**config.mk**
```make
export PLATFORM = asap7
export DESIGN_NAME = traffic_light_ctrl
export DESIGN_NICKNAME = d
export VERILOG_FILES = /design/src/rtl/tl_pkg.sv /design/src/rtl/traffic_light_ctrl_timer.sv /design/src/rtl/traffic_light_ctrl.sv
export SDC_FILE = /design/constraint.sdc
export NUM_CORES = 1
export LEC_CHECK = 0
export ABC_CLOCK_PERIOD_IN_PS = 1012
export BUFFER_PORTS_ARGS = -buffer_cell BUFx2_ASAP7_75t_R
export CAP_MARGIN = 15
export CORE_MARGIN = 1
export CORE_UTILIZATION = 40
export CORNER = WC
export CTS_CLUSTER_SIZE = 20
export DETAILED_ROUTE_END_ITERATION = 10
export GPL_TIMING_DRIVEN = 1
export PLACE_DENSITY = 0.59
export SETUP_SLACK_MARGIN = 10.0
export SYNTH_ARGS = -nofsm -noshare
export SYNTH_HDL_FRONTEND = slang
export SYNTH_HIERARCHICAL = 1
export SYNTH_MINIMUM_KEEP_SIZE = 0
export SYNTH_SLANG_ARGS = --single-unit
```
**constraint.sdc**
```tcl
# times in ps, capacitances in fF
create_clock -name clk -period 1012 [get_ports clk]
set_input_delay 202.4 -clock clk [delete_from_list [all_inputs] [get_ports clk]]
set_output_delay 202.4 -clock clk [all_outputs]
set_load 1 [all_outputs]
```
**src/rtl/tl_pkg.sv**
```systemverilog
// Shared types for the intersection controller: state encoding and lamp patterns.
// Latency: n/a (package).
// Backpressure: n/a (package).
package tl_pkg;

   // Controller states; the encoding is visible on the phase output.
   typedef enum logic [2:0] {
      ST_ALLRED_A = 3'd0,
      ST_G1       = 3'd1,
      ST_Y1       = 3'd2,
      ST_ALLRED_B = 3'd3,
      ST_G2       = 3'd4,
      ST_Y2       = 3'd5,
      ST_FLASH    = 3'd6
   } tl_state_e;

   // Lamp vectors are ordered {R1, Y1, G1, R2, Y2, G2}.
   localparam logic [5:0] LAMP_ALLRED = 6'b100_100;
   localparam logic [5:0] LAMP_G1     = 6'b001_100;
   localparam logic [5:0] LAMP_Y1     = 6'b010_100;
   localparam logic [5:0] LAMP_G2     = 6'b100_001;
   localparam logic [5:0] LAMP_Y2     = 6'b100_010;

   // Lamp pattern for a state; in FLASH both yellows follow the blink phase.
   function automatic logic [5:0] lamp_pattern(input tl_state_e s, input logic blink);
      logic [5:0] p;
      case (s)
         ST_G1:    p = LAMP_G1;
         ST_Y1:    p = LAMP_Y1;
         ST_G2:    p = LAMP_G2;
         ST_Y2:    p = LAMP_Y2;
         ST_FLASH: p = {1'b0, blink, 1'b0, 1'b0, blink, 1'b0};
         default:  p = LAMP_ALLRED;
      endcase
      return p;
   endfunction

   // Successor in the normal rotation. FLASH is never a normal successor.
   function automatic tl_state_e next_normal(input tl_state_e s);
      tl_state_e n;
      case (s)
         ST_ALLRED_A: n = ST_G1;
         ST_G1:       n = ST_Y1;
         ST_Y1:       n = ST_ALLRED_B;
         ST_ALLRED_B: n = ST_G2;
         ST_G2:       n = ST_Y2;
         ST_Y2:       n = ST_ALLRED_A;
         default:     n = ST_ALLRED_A;
      endcase
      return n;
   endfunction

endpackage

```
**src/rtl/traffic_light_ctrl_timer.sv**
```systemverilog
// Loadable down counter timing the current phase; zero marks the last cycle.
// Latency: load takes effect on the next edge; zero is decoded from the register.
// Backpressure: none; counts every cycle and holds at zero.
module tl_phase_timer #(
   parameter int TW = 8
) (
   input  logic        clk,
   input  logic        rst_n,
   input  logic        load,
   input  logic [TW:0] load_val,
   output logic [TW:0] count,
   output logic        zero
);

   // Load wins over counting; the counter parks at zero until reloaded.
   always_ff @(posedge clk or negedge rst_n) begin
      if (!rst_n) begin
         count <= '0;
      end else if (load) begin
         count <= load_val;
      end else if (count != '0) begin
         count <= count - (TW+1)'(1);
      end
   end

   assign zero = (count == '0);

endmodule

```
**src/rtl/traffic_light_ctrl.sv**
```systemverilog
// Two-direction intersection sequencer with all-red clearance, pedestrian walk and night flash.
// Latency: lamps and phase are registered and change on the edge that enters a state.
// Backpressure: none; ped_req is latched every edge, flash_mode only acts at phase boundaries.
module traffic_light_ctrl
   import tl_pkg::*;
#(
   parameter int TW         = 8,
   parameter int FLASH_HALF = 4
) (
   input  logic          clk,
   input  logic          rst_n,
   input  logic [TW-1:0] t_green,
   input  logic [TW-1:0] t_yellow,
   input  logic [TW-1:0] t_allred,
   input  logic [TW-1:0] t_walk,
   input  logic          ped_req,
   input  logic          flash_mode,
   output logic          R1,
   output logic          Y1,
   output logic          G1,
   output logic          R2,
   output logic          Y2,
   output logic          G2,
   output logic          walk,
   output logic [2:0]    phase
);

   localparam int FCW = (FLASH_HALF > 1) ? $clog2(FLASH_HALF) : 1;
   localparam logic [FCW-1:0] FCNT_LAST = FCW'(FLASH_HALF - 1);

   tl_state_e       state, nxt_state;
   logic            ped_pend, nxt_pend;
   logic            blink, nxt_blink;
   logic            nxt_walk;
   logic [FCW-1:0]  fcnt, nxt_fcnt;
   logic [5:0]      lamps;
   logic            tmr_load;
   logic [TW:0]     tmr_val;
   logic [TW:0]     tmr_count;
   logic            tmr_zero;
   logic [TW:0]     walk_sum;

   // A phase of duration d lasts max(d,1) cycles, so the timer is loaded with max(d,1)-1.
   function automatic logic [TW:0] phase_load(input logic [TW:0] d);
      return (d == '0) ? '0 : d - (TW+1)'(1);
   endfunction

   // One bit wider than the inputs so a pedestrian extension never wraps.
   assign walk_sum = {1'b0, t_allred} + {1'b0, t_walk};

   tl_phase_timer #(
      .TW (TW)
   ) u_timer (
      .clk      (clk),
      .rst_n    (rst_n),
      .load     (tmr_load),
      .load_val (tmr_val),
      .count    (tmr_count),
      .zero     (tmr_zero)
   );

   // Next-state decision: flash entry beats pedestrian service at a boundary.
   always_comb begin
      nxt_state = state;
      nxt_walk  = walk;
      nxt_blink = blink;
      nxt_fcnt  = fcnt;
      nxt_pend  = ped_pend | ped_req;
      tmr_load  = 1'b0;
      tmr_val   = '0;
      if (state == ST_FLASH) begin
         nxt_pend = 1'b0;
         if (!flash_mode) begin
            // Leaving flash always uses the plain clearance, never the walk extension.
            nxt_state = ST_ALLRED_A;
            nxt_walk  = 1'b0;
            tmr_load  = 1'b1;
            tmr_val   = phase_load({1'b0, t_allred});
         end else if (fcnt == FCNT_LAST) begin
            nxt_fcnt  = '0;
            nxt_blink = ~blink;
         end else begin
            nxt_fcnt = fcnt + FCW'(1);
         end
      end else if (tmr_zero) begin
         if (flash_mode) begin
            nxt_state = ST_FLASH;
            nxt_walk  = 1'b0;
            nxt_blink = 1'b1;
            nxt_fcnt  = '0;
            nxt_pend  = 1'b0;
         end else begin
            nxt_state = next_normal(state);
            nxt_walk  = 1'b0;
            tmr_load  = 1'b1;
            case (next_normal(state))
               ST_G1, ST_G2: tmr_val = phase_load({1'b0, t_green});
               ST_Y1, ST_Y2: tmr_val = phase_load({1'b0, t_yellow});
               default: begin
                  if (ped_pend) begin
                     // Serve the latched request; a request on this same edge re-latches.
                     tmr_val  = phase_load(walk_sum);
                     nxt_walk = 1'b1;
                     nxt_pend = ped_req;
                  end else begin
                     tmr_val = phase_load({1'b0, t_allred});
                  end
               end
            endcase
         end
      end
   end

   // State, pedestrian latch, blink and registered lamp outputs.
   always_ff @(posedge clk or negedge rst_n) begin
      if (!rst_n) begin
         state    <= ST_ALLRED_A;
         ped_pend <= 1'b0;
         blink    <= 1'b1;
         fcnt     <= '0;
         walk     <= 1'b0;
         lamps    <= LAMP_ALLRED;
      end else begin
         state    <= nxt_state;
         ped_pend <= nxt_pend;
         blink    <= nxt_blink;
         fcnt     <= nxt_fcnt;
         walk     <= nxt_walk;
         lamps    <= lamp_pattern(nxt_state, nxt_blink);
      end
   end

   assign {R1, Y1, G1, R2, Y2, G2} = lamps;
   assign phase = state;

endmodule
```
## Word level (Yosys, flattened, before mapping)

Index checks and enable logic that the tools add are counted.

- Register bits: 23
- Bits in latches: 0
- Bits in writable memories: 0
- Bits in read-only memories: 0
- Input bits: 36
- Output and inout bits: 10
- Logic and storage cells: 93
- Memories: 0

- Add/subtract/negate cells: 7
- $mul: 0
- Divide/modulo/power cells: 0
- Magnitude comparators: 0
- Equality and inequality tests: 18
- Shift-type cells: 0
- Muxes and demuxes: 45
- Bitwise operators: 2
- Reductions and logical operators: 14

Operators by type and width:

| cell | count |
|---|---|
| 9-bit two-way mux | 11 |
| 6-bit case mux with 5 select lines | 1 |
| 8-bit by 1-bit subtractor with 9-bit output, second input constant | 3 |
| 8-bit logical NOT | 3 |
| 3-bit == test, second input constant | 7 |
| 3-bit two-way mux | 7 |
| 1-bit two-way mux | 19 |
| 9-bit logical NOT | 2 |
| 9-bit case mux with 2 select lines | 1 |
| 9-bit by 1-bit subtractor with 9-bit output, second input constant | 2 |
| 3-bit case mux with 5 select lines | 1 |
| 3-bit by 2-bit == test with 1-bit output, second input constant | 4 |
| 2-bit two-way mux | 5 |
| 8-bit by 8-bit adder with 9-bit output | 1 |
| 3-bit by 1-bit == test with 1-bit output, second input constant | 3 |
| 9-bit nonzero test | 1 |
| 2-bit inequality test, second input constant | 3 |
| 2-bit nonzero test | 2 |
| 2-bit OR reduction | 2 |
| 4-bit OR reduction | 1 |
| 3-bit logical NOT | 1 |
| 3-bit AND reduction | 1 |
| 2-bit by 1-bit adder with 2-bit output, second input constant | 1 |
| 2-bit == test, second input constant | 1 |
| 3 further kinds | 3 |

## Longest topological paths before layout

Gate-level depths: netlist of run 1.

- Depth after elaboration: 12
- Gate-level depth with buffers: 13

## Cells and area by module

Netlist of run 1, hierarchy kept.

By module, submodules not included:

| module | instances | cells an instance | area an instance (um^2) |
|---|---|---|---|
| traffic_light_ctrl | 1 | 290 | 34.278 |
| tl_phase_timer | 1 | 62 | 8.879 |

## Worst setup path before layout of run 1

Ideal clock, no wire load.

- Path kind: input-to-reg
- Start point: in t_allred[0]
- End point: reg u_timer.count[5]
- Setup time: 14.3 ps
- Arrival: 769.9 ps
- Slack: 227.8 ps
- Cell stages on the path: 13
- Path through: BUFx6f > NAND2x1 > FAx1 > XNOR2x2 > XNOR2x1 > OR4x1 > OR4x1 > OR4x2 > AND2x2 > AO221x1 > INVx1 > AO32x1 > NOR3x1

- Word-level cells in the longest chain between the ends: 9
- Elaborated cells on any way between the ends: 14
- Those cells by class: add/sub (3); mux (9); reduce/logical (2)

RTL lines:

| item | RTL line | text |
|---|---|---|
| from (decl) | traffic_light_ctrl.sv:14 | `input logic [TW-1:0] t_allred,` |
| 8-bit by 8-bit adder with 9-bit output | traffic_light_ctrl.sv:49 | `assign walk_sum = {1'b0, t_allred} + {1'b0, t_walk};` |
| 9-bit by 1-bit subtractor with 9-bit output / 9-bit logical NOT (equally long branches) | traffic_light_ctrl.sv:45 | `return (d == '0) ? '0 : d - (TW+1)'(1);` |
| 9-bit two-way mux | traffic_light_ctrl.sv:45 |  |
| 9-bit two-way mux | traffic_light_ctrl.sv:100 | `if (ped_pend) begin` |
| 9-bit case mux with 2 select lines | traffic_light_ctrl.sv:96 | `case (next_normal(state))` |
| 9-bit two-way mux | traffic_light_ctrl.sv:86 | `if (flash_mode) begin` |
| 9-bit two-way mux | traffic_light_ctrl.sv:85 | `end else if (tmr_zero) begin` |
| 9-bit two-way mux * | traffic_light_ctrl.sv:71 | `if (state == ST_FLASH) begin` |
| via tmr_val[5] | traffic_light_ctrl.sv:38 | `logic [TW:0] tmr_val;` |
| 9-bit two-way mux * | traffic_light_ctrl_timer.sv:19 | `end else if (load) begin` |
| to (signal assigned) | traffic_light_ctrl_timer.sv:20 | `count <= load_val;` |
| to (signal assigned) | traffic_light_ctrl_timer.sv:22 | `count <= count - (TW+1)'(1);` |
| to (decl) | traffic_light_ctrl_timer.sv:11 | `output logic [TW:0] count,` |

Mark *: on every way through the listed nets, which the timed path passes. The rest lies on a longest branch.
A chain may end at the register's enable or synchronous reset.

## Worst setup path in the final report of run 1

Same ends and word-level chain as after synthesis.

==> impl_metrics.ini, run 1 <==
[status]
status = finished, final reports clean

[placement]
place_hpwl_um = 688.2
io_buffers = 45
gp_congestion = 0.5269
placed_cell_area_um2 = 47.39
place_inst = 469
pre_cts_ws_ps = 177.7

[sta]
finalCriticalPeriod_ps = 750.5
max_slew.worst_pin.slew_ps = 180.2
fin_setup_tns_ps = 0
fin_ws_ps = 261.5
rsz0062_at_grt = false
slew_violations = 0
setup-violations-final = 0
fmax_ghz = 1.332
skew_ps = 7.799
post-route-period-util = 0.7416
max-slew-margin-rel = 0.4369
hold_viol = 0
holdWs_ps = 96.34

[setup_path]
criticalPathCategory = in -> reg
crit_chain = BUFx2 > NAND2x1 > FAx1 > XNOR2x2 > XNOR2x1 > OR4x1 > OR4x1 > OR4x2 > AND2x2 > AO221x1 > INVx1 > AO32x1 > NOR3x1
cp_max_fo = 8
required_ps = 1081
crit_path_max_incr_delay_ps = 82
worstSetupEndpointType = flop
cpMostUsedCell = OR4x1
cp.arrival_ps = 820
crit_path_start_kind = input pin
cp_slowest_cell = OR4x2

[final_layout]
fill_cells = 553
design_area_um2 = 47.81
final_util = 0.4518
n_antenna_cell = 0
final_cells = 473
layout-drive-gt1-share = 0.4181
nNetsFinal = 435
area_delta_synth_final_pct = 11.23

[cts]
cts_buffers = 3
cts_setup_buffers = 0
clk_path_buf_depth = 2
htree_levels = 1
cts_root_buffer = BUFx2
ctsResizeCount = 0
clk_pin_slew_ps = 61
cts_tree = done
cts_sinks = 23
holdBufCountCts = 0
clk_latency_ps = 73

[die]
die_area_um2 = 152.9
pin_count = 46
num_rows = 38
fp.coreArea_um2 = 105.8
die_h_um = 12.37
initial_core_util = 0.4062
fp.dieW_um = 12.37

[global_route]
overflow = 0
grt_use_total = 0.06752
grt_pass1_vias = 3057
grt_pass1_wl_um = 1386
grt_max_degree = 24

[detailed_routing]
ant_nets = 0
routed_via_density = 6.964
drc = 0
routedLengthm2_um = 345
num_vias = 3294
wl_per_cell_um = 1.774
drt_iter0_markers = 86
dr.pass1.iters = 4
drt_wl_total_um = 839
m4_length_um = 52
wl_m3_um = 417

[logic_synthesis]
syn-instance-count = 348
netlist_area_um2 = 42.98
ys_warn_count = 33
synth_area_per_cell_um2 = 0.1235

[power_and_ir_drop]
finalPower_uw = 48.45
ir_drop_mv = 0.5895
p_per_area_mw_per_mm2 = 1013
p_leak_nw = 538.6

[job]
cap_violations = 0

[min_path]
min_path_type = reg -> reg
[worst max-delay path: cells and delay by family]
kind	cells	cell delay (ps)
simple gates	6	301
xor+xnor	2	114
compound gates	2	85
fa+ha+maj	1	62
buf+inv	2	53
[sequential cells by signal, indices dropped and copies added, names as in the netlist]
signal / count
blink: 1
fcnt: 2
lamps: 6
ped_pend: 1
walk: 1
phase: 3
u_timer/count: 9
[area by class of cell]
type	instances	area [um^2]	area share
clock buffers	4	0.4228	0.008844
repair buffers	45	3.281	0.06862
inverters	36	1.575	0.03294
tie cells	23	1.006	0.02104
flip-flops and latches	23	8.719	0.1824
multi-input cells	266	30.59	0.6398
well taps	76	2.216	0.04636
[layout by cell type, fill, tap and decap left out, types with 5 or more instances in the layout]
master,n
AND2x2,24
OA211x2,10
OR2x2,6
BUFx2,48
AND4x1,9
OAI21x1,5
AO32x1,7
AO22x1,7
NOR3x1,5
XOR2x2,10
AND3x1,14
AO21x1,24
XNOR2x2,23
DFFASRHQNx1,23
OR4x1,6
AOI21x1,8
AOI211x1,7
TIEHIx1,23
OA21x2,25
OR3x1,13
INVx1,36
NOR2x1,12
NAND2x1,16
AO221x1,6
[layer usage]
metal,global-route usage,share of wire
M7,0,0
M6,0,0
M5,0.01796,0.029
M4,0.01105,0.062
M3,0.1389,0.50
M2,0.1596,0.41
[path summary, 6_finish.rpt]
path / from / endpoint / slack [ps] / depth (start not counted)
min in group asynchronous: rst_n / lamps[3] / 143 / 1
min reg2reg: blink / blink / 96 / 1
min: blink / blink / 96 / 1
max in group asynchronous: rst_n / lamps[2] / 784 / 1
max reg2reg: u_timer/count[0] / u_timer/count[5] / 367 / 11
max: t_allred[0] / u_timer/count[5] / 261 / 13
[power by group]
part	internal, mW	total, mW	switching [mW]
Sequential	0.0148	0.0148	0.0000000000000000144
Clock	0.00565	0.0120	0.00639
Combinational	0.0113	0.0216	0.00980
Power figures use the tool's default switching activity.
==> run 2: changes to the inputs <==
--- a/config.mk
+++ b/config.mk
@@ -5,7 +5,7 @@
 export SDC_FILE = /design/constraint.sdc
 export NUM_CORES = 1
 export LEC_CHECK = 0
-export ABC_CLOCK_PERIOD_IN_PS = 1012
+export ABC_CLOCK_PERIOD_IN_PS = 650
 export BUFFER_PORTS_ARGS = -buffer_cell BUFx2_ASAP7_75t_R
 export CAP_MARGIN = 15
 export CORE_MARGIN = 1
@@ -14,7 +14,7 @@
 export CTS_CLUSTER_SIZE = 20
 export DETAILED_ROUTE_END_ITERATION = 10
 export GPL_TIMING_DRIVEN = 1
-export PLACE_DENSITY = 0.59
+export PLACE_DENSITY = 0.61
 export SETUP_SLACK_MARGIN = 10.0
 export SYNTH_ARGS = -nofsm -noshare
 export SYNTH_HDL_FRONTEND = slang
==> constraint.sdc (replaced) <==
# times in ps, capacitances in fF
create_clock -name clk -period 650 [get_ports clk]
set_input_delay 130 -clock clk [delete_from_list [all_inputs] [get_ports clk]]
set_output_delay 130 -clock clk [all_outputs]
set_load 1 [all_outputs]
==> impl_metrics.ini, run 2 (same netlist as run 1, synthesis figures left out) <==
[detailed_routing]
num_vias = 3564
wl_per_cell_um = 1.763
routed.top_layer = M5
routedLengthm2_um = 343
drt_wl_total_um = 901
m4_length_um = 66
drc = 0
drt_iter0_markers = 101
dr.pass1.iters = 2
wl_m3_um = 472
routed_via_density = 6.975
ant_nets = 0

[final_layout]
largest_reg_flops = 9
layout-drive-gt1-share = 0.4713
n_antenna_cell = 0
regMostFlops = u_timer/count
mostFrequentLayoutCells = BUFx2 (81), INVx1 (36), OA21x2 (25)
nNetsFinal = 473
area_delta_synth_final_pct = 17.84
final_common_cell = BUFx2

[setup_path]
cp_slowest_cell = FAx1
cp_num_buf_inv = 3
crit_path_start_kind = input pin
worstSetupEndpointType = flop
required_ps = 720
cp.arrival_ps = 691
cp_max_fo = 3
crit_path_max_incr_delay_ps = 90
crit_chain = BUFx2 > NAND2x2 > FAx1 > BUFx3 > OR2x2 > OR4x1 > OR4x1 > OR4x2 > BUFx2 > AO21x1 > AO32x1 > AO22x1
criticalPathCategory = in -> reg
cp_top_family = simple AND/OR/NAND/NOR gates

[sta]
rsz0062_at_grt = false
finalCriticalPeriod_ps = 621.0
hold_viol = 0
fin_ws_ps = 28.95
setup-violations-final = 0
post-route-period-util = 0.9555
fmax_ghz = 1.610
skew_ps = 6.832
max_slew.worst_pin.slew_ps = 170.5
slew_violations = 0
max-slew-margin-rel = 0.4671

[power_and_ir_drop]
p_per_area_mw_per_mm2 = 1484
p_leak_nw = 592.1
finalPower_uw = 75.17
ir_drop_mv = 0.9651

[cts]
cts_root_buffer = BUFx2
ctsResizeCount = 0
clk_path_buf_depth = 2
cts_buffers = 3
cts_sinks = 23
cts_tree = done
htree_levels = 1
clk_latency_ps = 72
holdBufCountCts = 0
cts_setup_buffers = 0
clk_pin_slew_ps = 60

[global_route]
overflow = 0
grt_pass1_vias = 3293
grt_use_total = 0.07271
grt_max_degree = 24
grt_pass1_wl_um = 1490

[placement]
pre_cts_ws_ps = -50.17
place_hpwl_um = 742.5
gp_congestion = 0.5460
io_buffers = 45

[die]
fp.dieW_um = 12.37
die_area_um2 = 152.9
fp.coreArea_um2 = 105.8
pin_count = 46
num_rows = 38
die_h_um = 12.37
initial_core_util = 0.4062

[job]
cap_violations = 0

[min_path]
min_path_type = in -> async

[status]
status = finished, final reports clean
[run 2: path summary, 6_finish.rpt]
path                       startpoint               end  slack (ps)  cells past startpoint
max                         t_walk[0]  u_timer/count[1]          29                     12
min                             rst_n          lamps[1]          71                      1
max reg2reg                  phase[2]  u_timer/count[5]         104                     10
min reg2reg                     blink             blink          97                      1
max in group asynchronous       rst_n          lamps[2]         494                      1
min in group clk              ped_req          ped_pend          91                      2
[run 2: per-layer routing]
| metal | vias up | global-route usage |
|---|---|---|
| M1 | 1401 | - |
| M2 | 1974 | 0.1657 |
| M3 | 158 | 0.1589 |
| M4 | 31 | 0.01184 |
| M5 | 0 | 0.01388 |
| M6 | 0 | 0 |
| M7 | - | 0 |
[run 2: area by class of cell]
| class | instances | area [um^2] |
|---|---|---|
| fillers | 631 | 55.17 |
| clock buffers | 4 | 0.2916 |
| inverters | 36 | 1.575 |
| repair buffers | 83 | 6.138 |
| well taps | 76 | 2.216 |
| flip-flops and latches | 23 | 8.719 |
| tie cells | 23 | 1.006 |
| multi-input cells | 266 | 30.71 |
[run 2: through the flow]
step | cells | area (um^2) | hold WS (ps) | utilization | setup TNS [ps]
after floorplan | 369 | 44.15 | 87.16 | - | -131.2
after global placement | 507 | 50.36 | 99.77 | 0.4759 | -340.7
after detailed placement | 507 | 50.36 | 100.5 | 0.4759 | -349.3
after CTS | 511 | 50.65 | 72.25 | 0.4786 | 0
after global routing | 511 | 50.65 | 72.29 | 0.4786 | 0
final | 511 | 50.65 | 71.23 | 0.4786 | 0
[run 2: where the power goes]
group          internal, mW          switching, mW
Sequential           0.0230  0.0000000000000000222
Clock               0.00489                0.00981
Combinational        0.0206                 0.0163
Total                0.0485                 0.0261
==> run 3: changes to the inputs <==
==> constraint.sdc (replaced) <==
# times in ps, capacitances in fF
create_clock -name clk -period 650 [get_ports clk]
set_input_delay 65 -clock clk [delete_from_list [all_inputs] [get_ports clk]]
set_output_delay 65 -clock clk [all_outputs]
set_load 1 [all_outputs]
==> impl_metrics.ini, run 3 (same netlist as run 1, synthesis figures left out) <==
[status]
status = finished, final reports clean

[detailed_routing]
drt_iter0_markers = 112
drc = 0
wl_per_cell_um = 1.783
m4_length_um = 56
routed_via_density = 7.031
wl_m3_um = 452
ant_nets = 0
dr.pass1.iters = 4
routedLengthm2_um = 344
num_vias = 3431
drt_wl_total_um = 870

[cts]
cts_sinks = 23
ctsResizeCount = 0
clk_path_buf_depth = 2
holdBufCountCts = 0
cts_setup_buffers = 0
htree_levels = 1
cts_root_buffer = BUFx2
clk_pin_slew_ps = 59
cts_tree = done
clk_latency_ps = 71
cts_buffers = 3

[final_layout]
layout-drive-gt1-share = 0.4417
largest_reg_flops = 9
mostFrequentLayoutCells = BUFx2 (64), INVx1 (36), OA21x2 (25)
nNetsFinal = 450
final_common_cell = BUFx2
n_antenna_cell = 0
regMostFlops = u_timer/count
area_delta_synth_final_pct = 13.74

[sta]
setup-violations-final = 0
rsz0062_at_grt = false
max_slew.worst_pin.slew_ps = 163.8
post-route-period-util = 0.8864
fmax_ghz = 1.736
fin_setup_tns_ps = 0
skew_ps = 7.135
holdWs_ps = 8.286
finalCriticalPeriod_ps = 576.2
slew_violations = 0
fin_ws_ps = 73.82
max-slew-margin-rel = 0.4882
hold_viol = 0

[power_and_ir_drop]
seqPwrFrac = 0.320
p_int_uw = 46.23
p_leak_nw = 559.8
p_clk_frac = 0.202
combPwrFrac = 0.478
p_per_area_mw_per_mm2 = 1473
ir_drop_mv = 0.8365
finalPower_uw = 72.02
power.switching_uw = 25.23
switching_share = 0.3504

[global_route]
grt_pass1_wl_um = 1460
grt_use_total = 0.07109
grt_pass1_vias = 3157
overflow = 0
grt_max_degree = 24

[placement]
gp_congestion = 0.5360
io_buffers = 45
pre_cts_ws_ps = 7.816
place_hpwl_um = 720.6

[job]
cap_violations = 0

[setup_path]
r2r-start = phase[0]
cp_max_fo = 9
crit_path_start_kind = flop
rr_endpoint = u_timer/count[5]
rrSetupSlack_ps = 74
worstSetupEndpointType = flop
reg2reg_depth = 10
cp.arrival_ps = 621
required_ps = 695
criticalPathCategory = reg -> reg

[die]
die_area_um2 = 152.9
die_h_um = 12.37
fp.dieW_um = 12.37
pin_count = 46
fp.coreArea_um2 = 105.8
num_rows = 38
initial_core_util = 0.4062

[min_path]
min_path_type = in -> async
==> run 3: cell types whose count changed in the layout (fill, tap and decap cells not counted), sizes merged <==
cell,delta
BUF,-23
==> run 3: metrics by stage <==
stage	util	std cells	instance area, um^2
2_1_floorplan	-	369	44.02
3_3_place_gp	0.4592	484	48.60
4_1_cts	0.4620	488	48.89
3_5_place_dp	0.4592	484	48.60
6_report	0.4620	488	48.89
5_1_grt	0.4620	488	48.89
==> run 3: layout make-up <==
cell class	count	area, um^2
repair buffers	60	4.374
tie cells	23	1.006
well taps	76	2.216
flip-flops and latches	23	8.719
clock buffers	4	0.2916
fillers	592	56.93
inverters	36	1.575
multi-input cells	266	30.71
==> run 3: worst max-delay path by stage <==
stage | start | end | slack (ps) | cells after the start
after floorplan | t_allred[0] | u_timer/count[5] | 13 | 13
after global placement | t_walk[1] | u_timer/count[5] | 9 | 13
after detailed placement | t_walk[0] | u_timer/count[5] | 8 | 13
after CTS | phase[0] | u_timer/count[5] | 73 | 10
after global routing | phase[0] | u_timer/count[5] | 49 | 10
final | phase[0] | u_timer/count[5] | 74 | 10
==> run 3: critical path, cell delays in order, from the launching register on <==
cell and delay, ps:
DFFASRHQNx1 146, INVx1 63, AND2x2 54, AOI21x1 49, AO221x1 60, NAND2x1 26
OAI22x1 24, AO221x1 43, INVx1 12, AO32x1 49, NOR3x1 22
==> run 3: per-layer routing <==
layer	GRT usage	part of all wire	vias to the layer above
M7	0	0	-
M6	0	0	0
M5	0.01361	0.020	0
M4	0.01079	0.064	31
M3	0.1542	0.52	153
M2	0.1640	0.40	1892
M1	-	-	1355
==> run 3: power by group through the flow <==
stage / Combinational, mW / Sequential [mW] / Clock [mW]
2_1_floorplan: 0.0268 / 0.0238 / 0
5_1_grt: 0.0364 / 0.0230 / 0.0159
4_1_cts: 0.0346 / 0.0230 / 0.0146
3_5_place_dp: 0.0345 / 0.0238 / 0
3_3_place_gp: 0.0344 / 0.0238 / 0
6_report: 0.0344 / 0.0230 / 0.0145
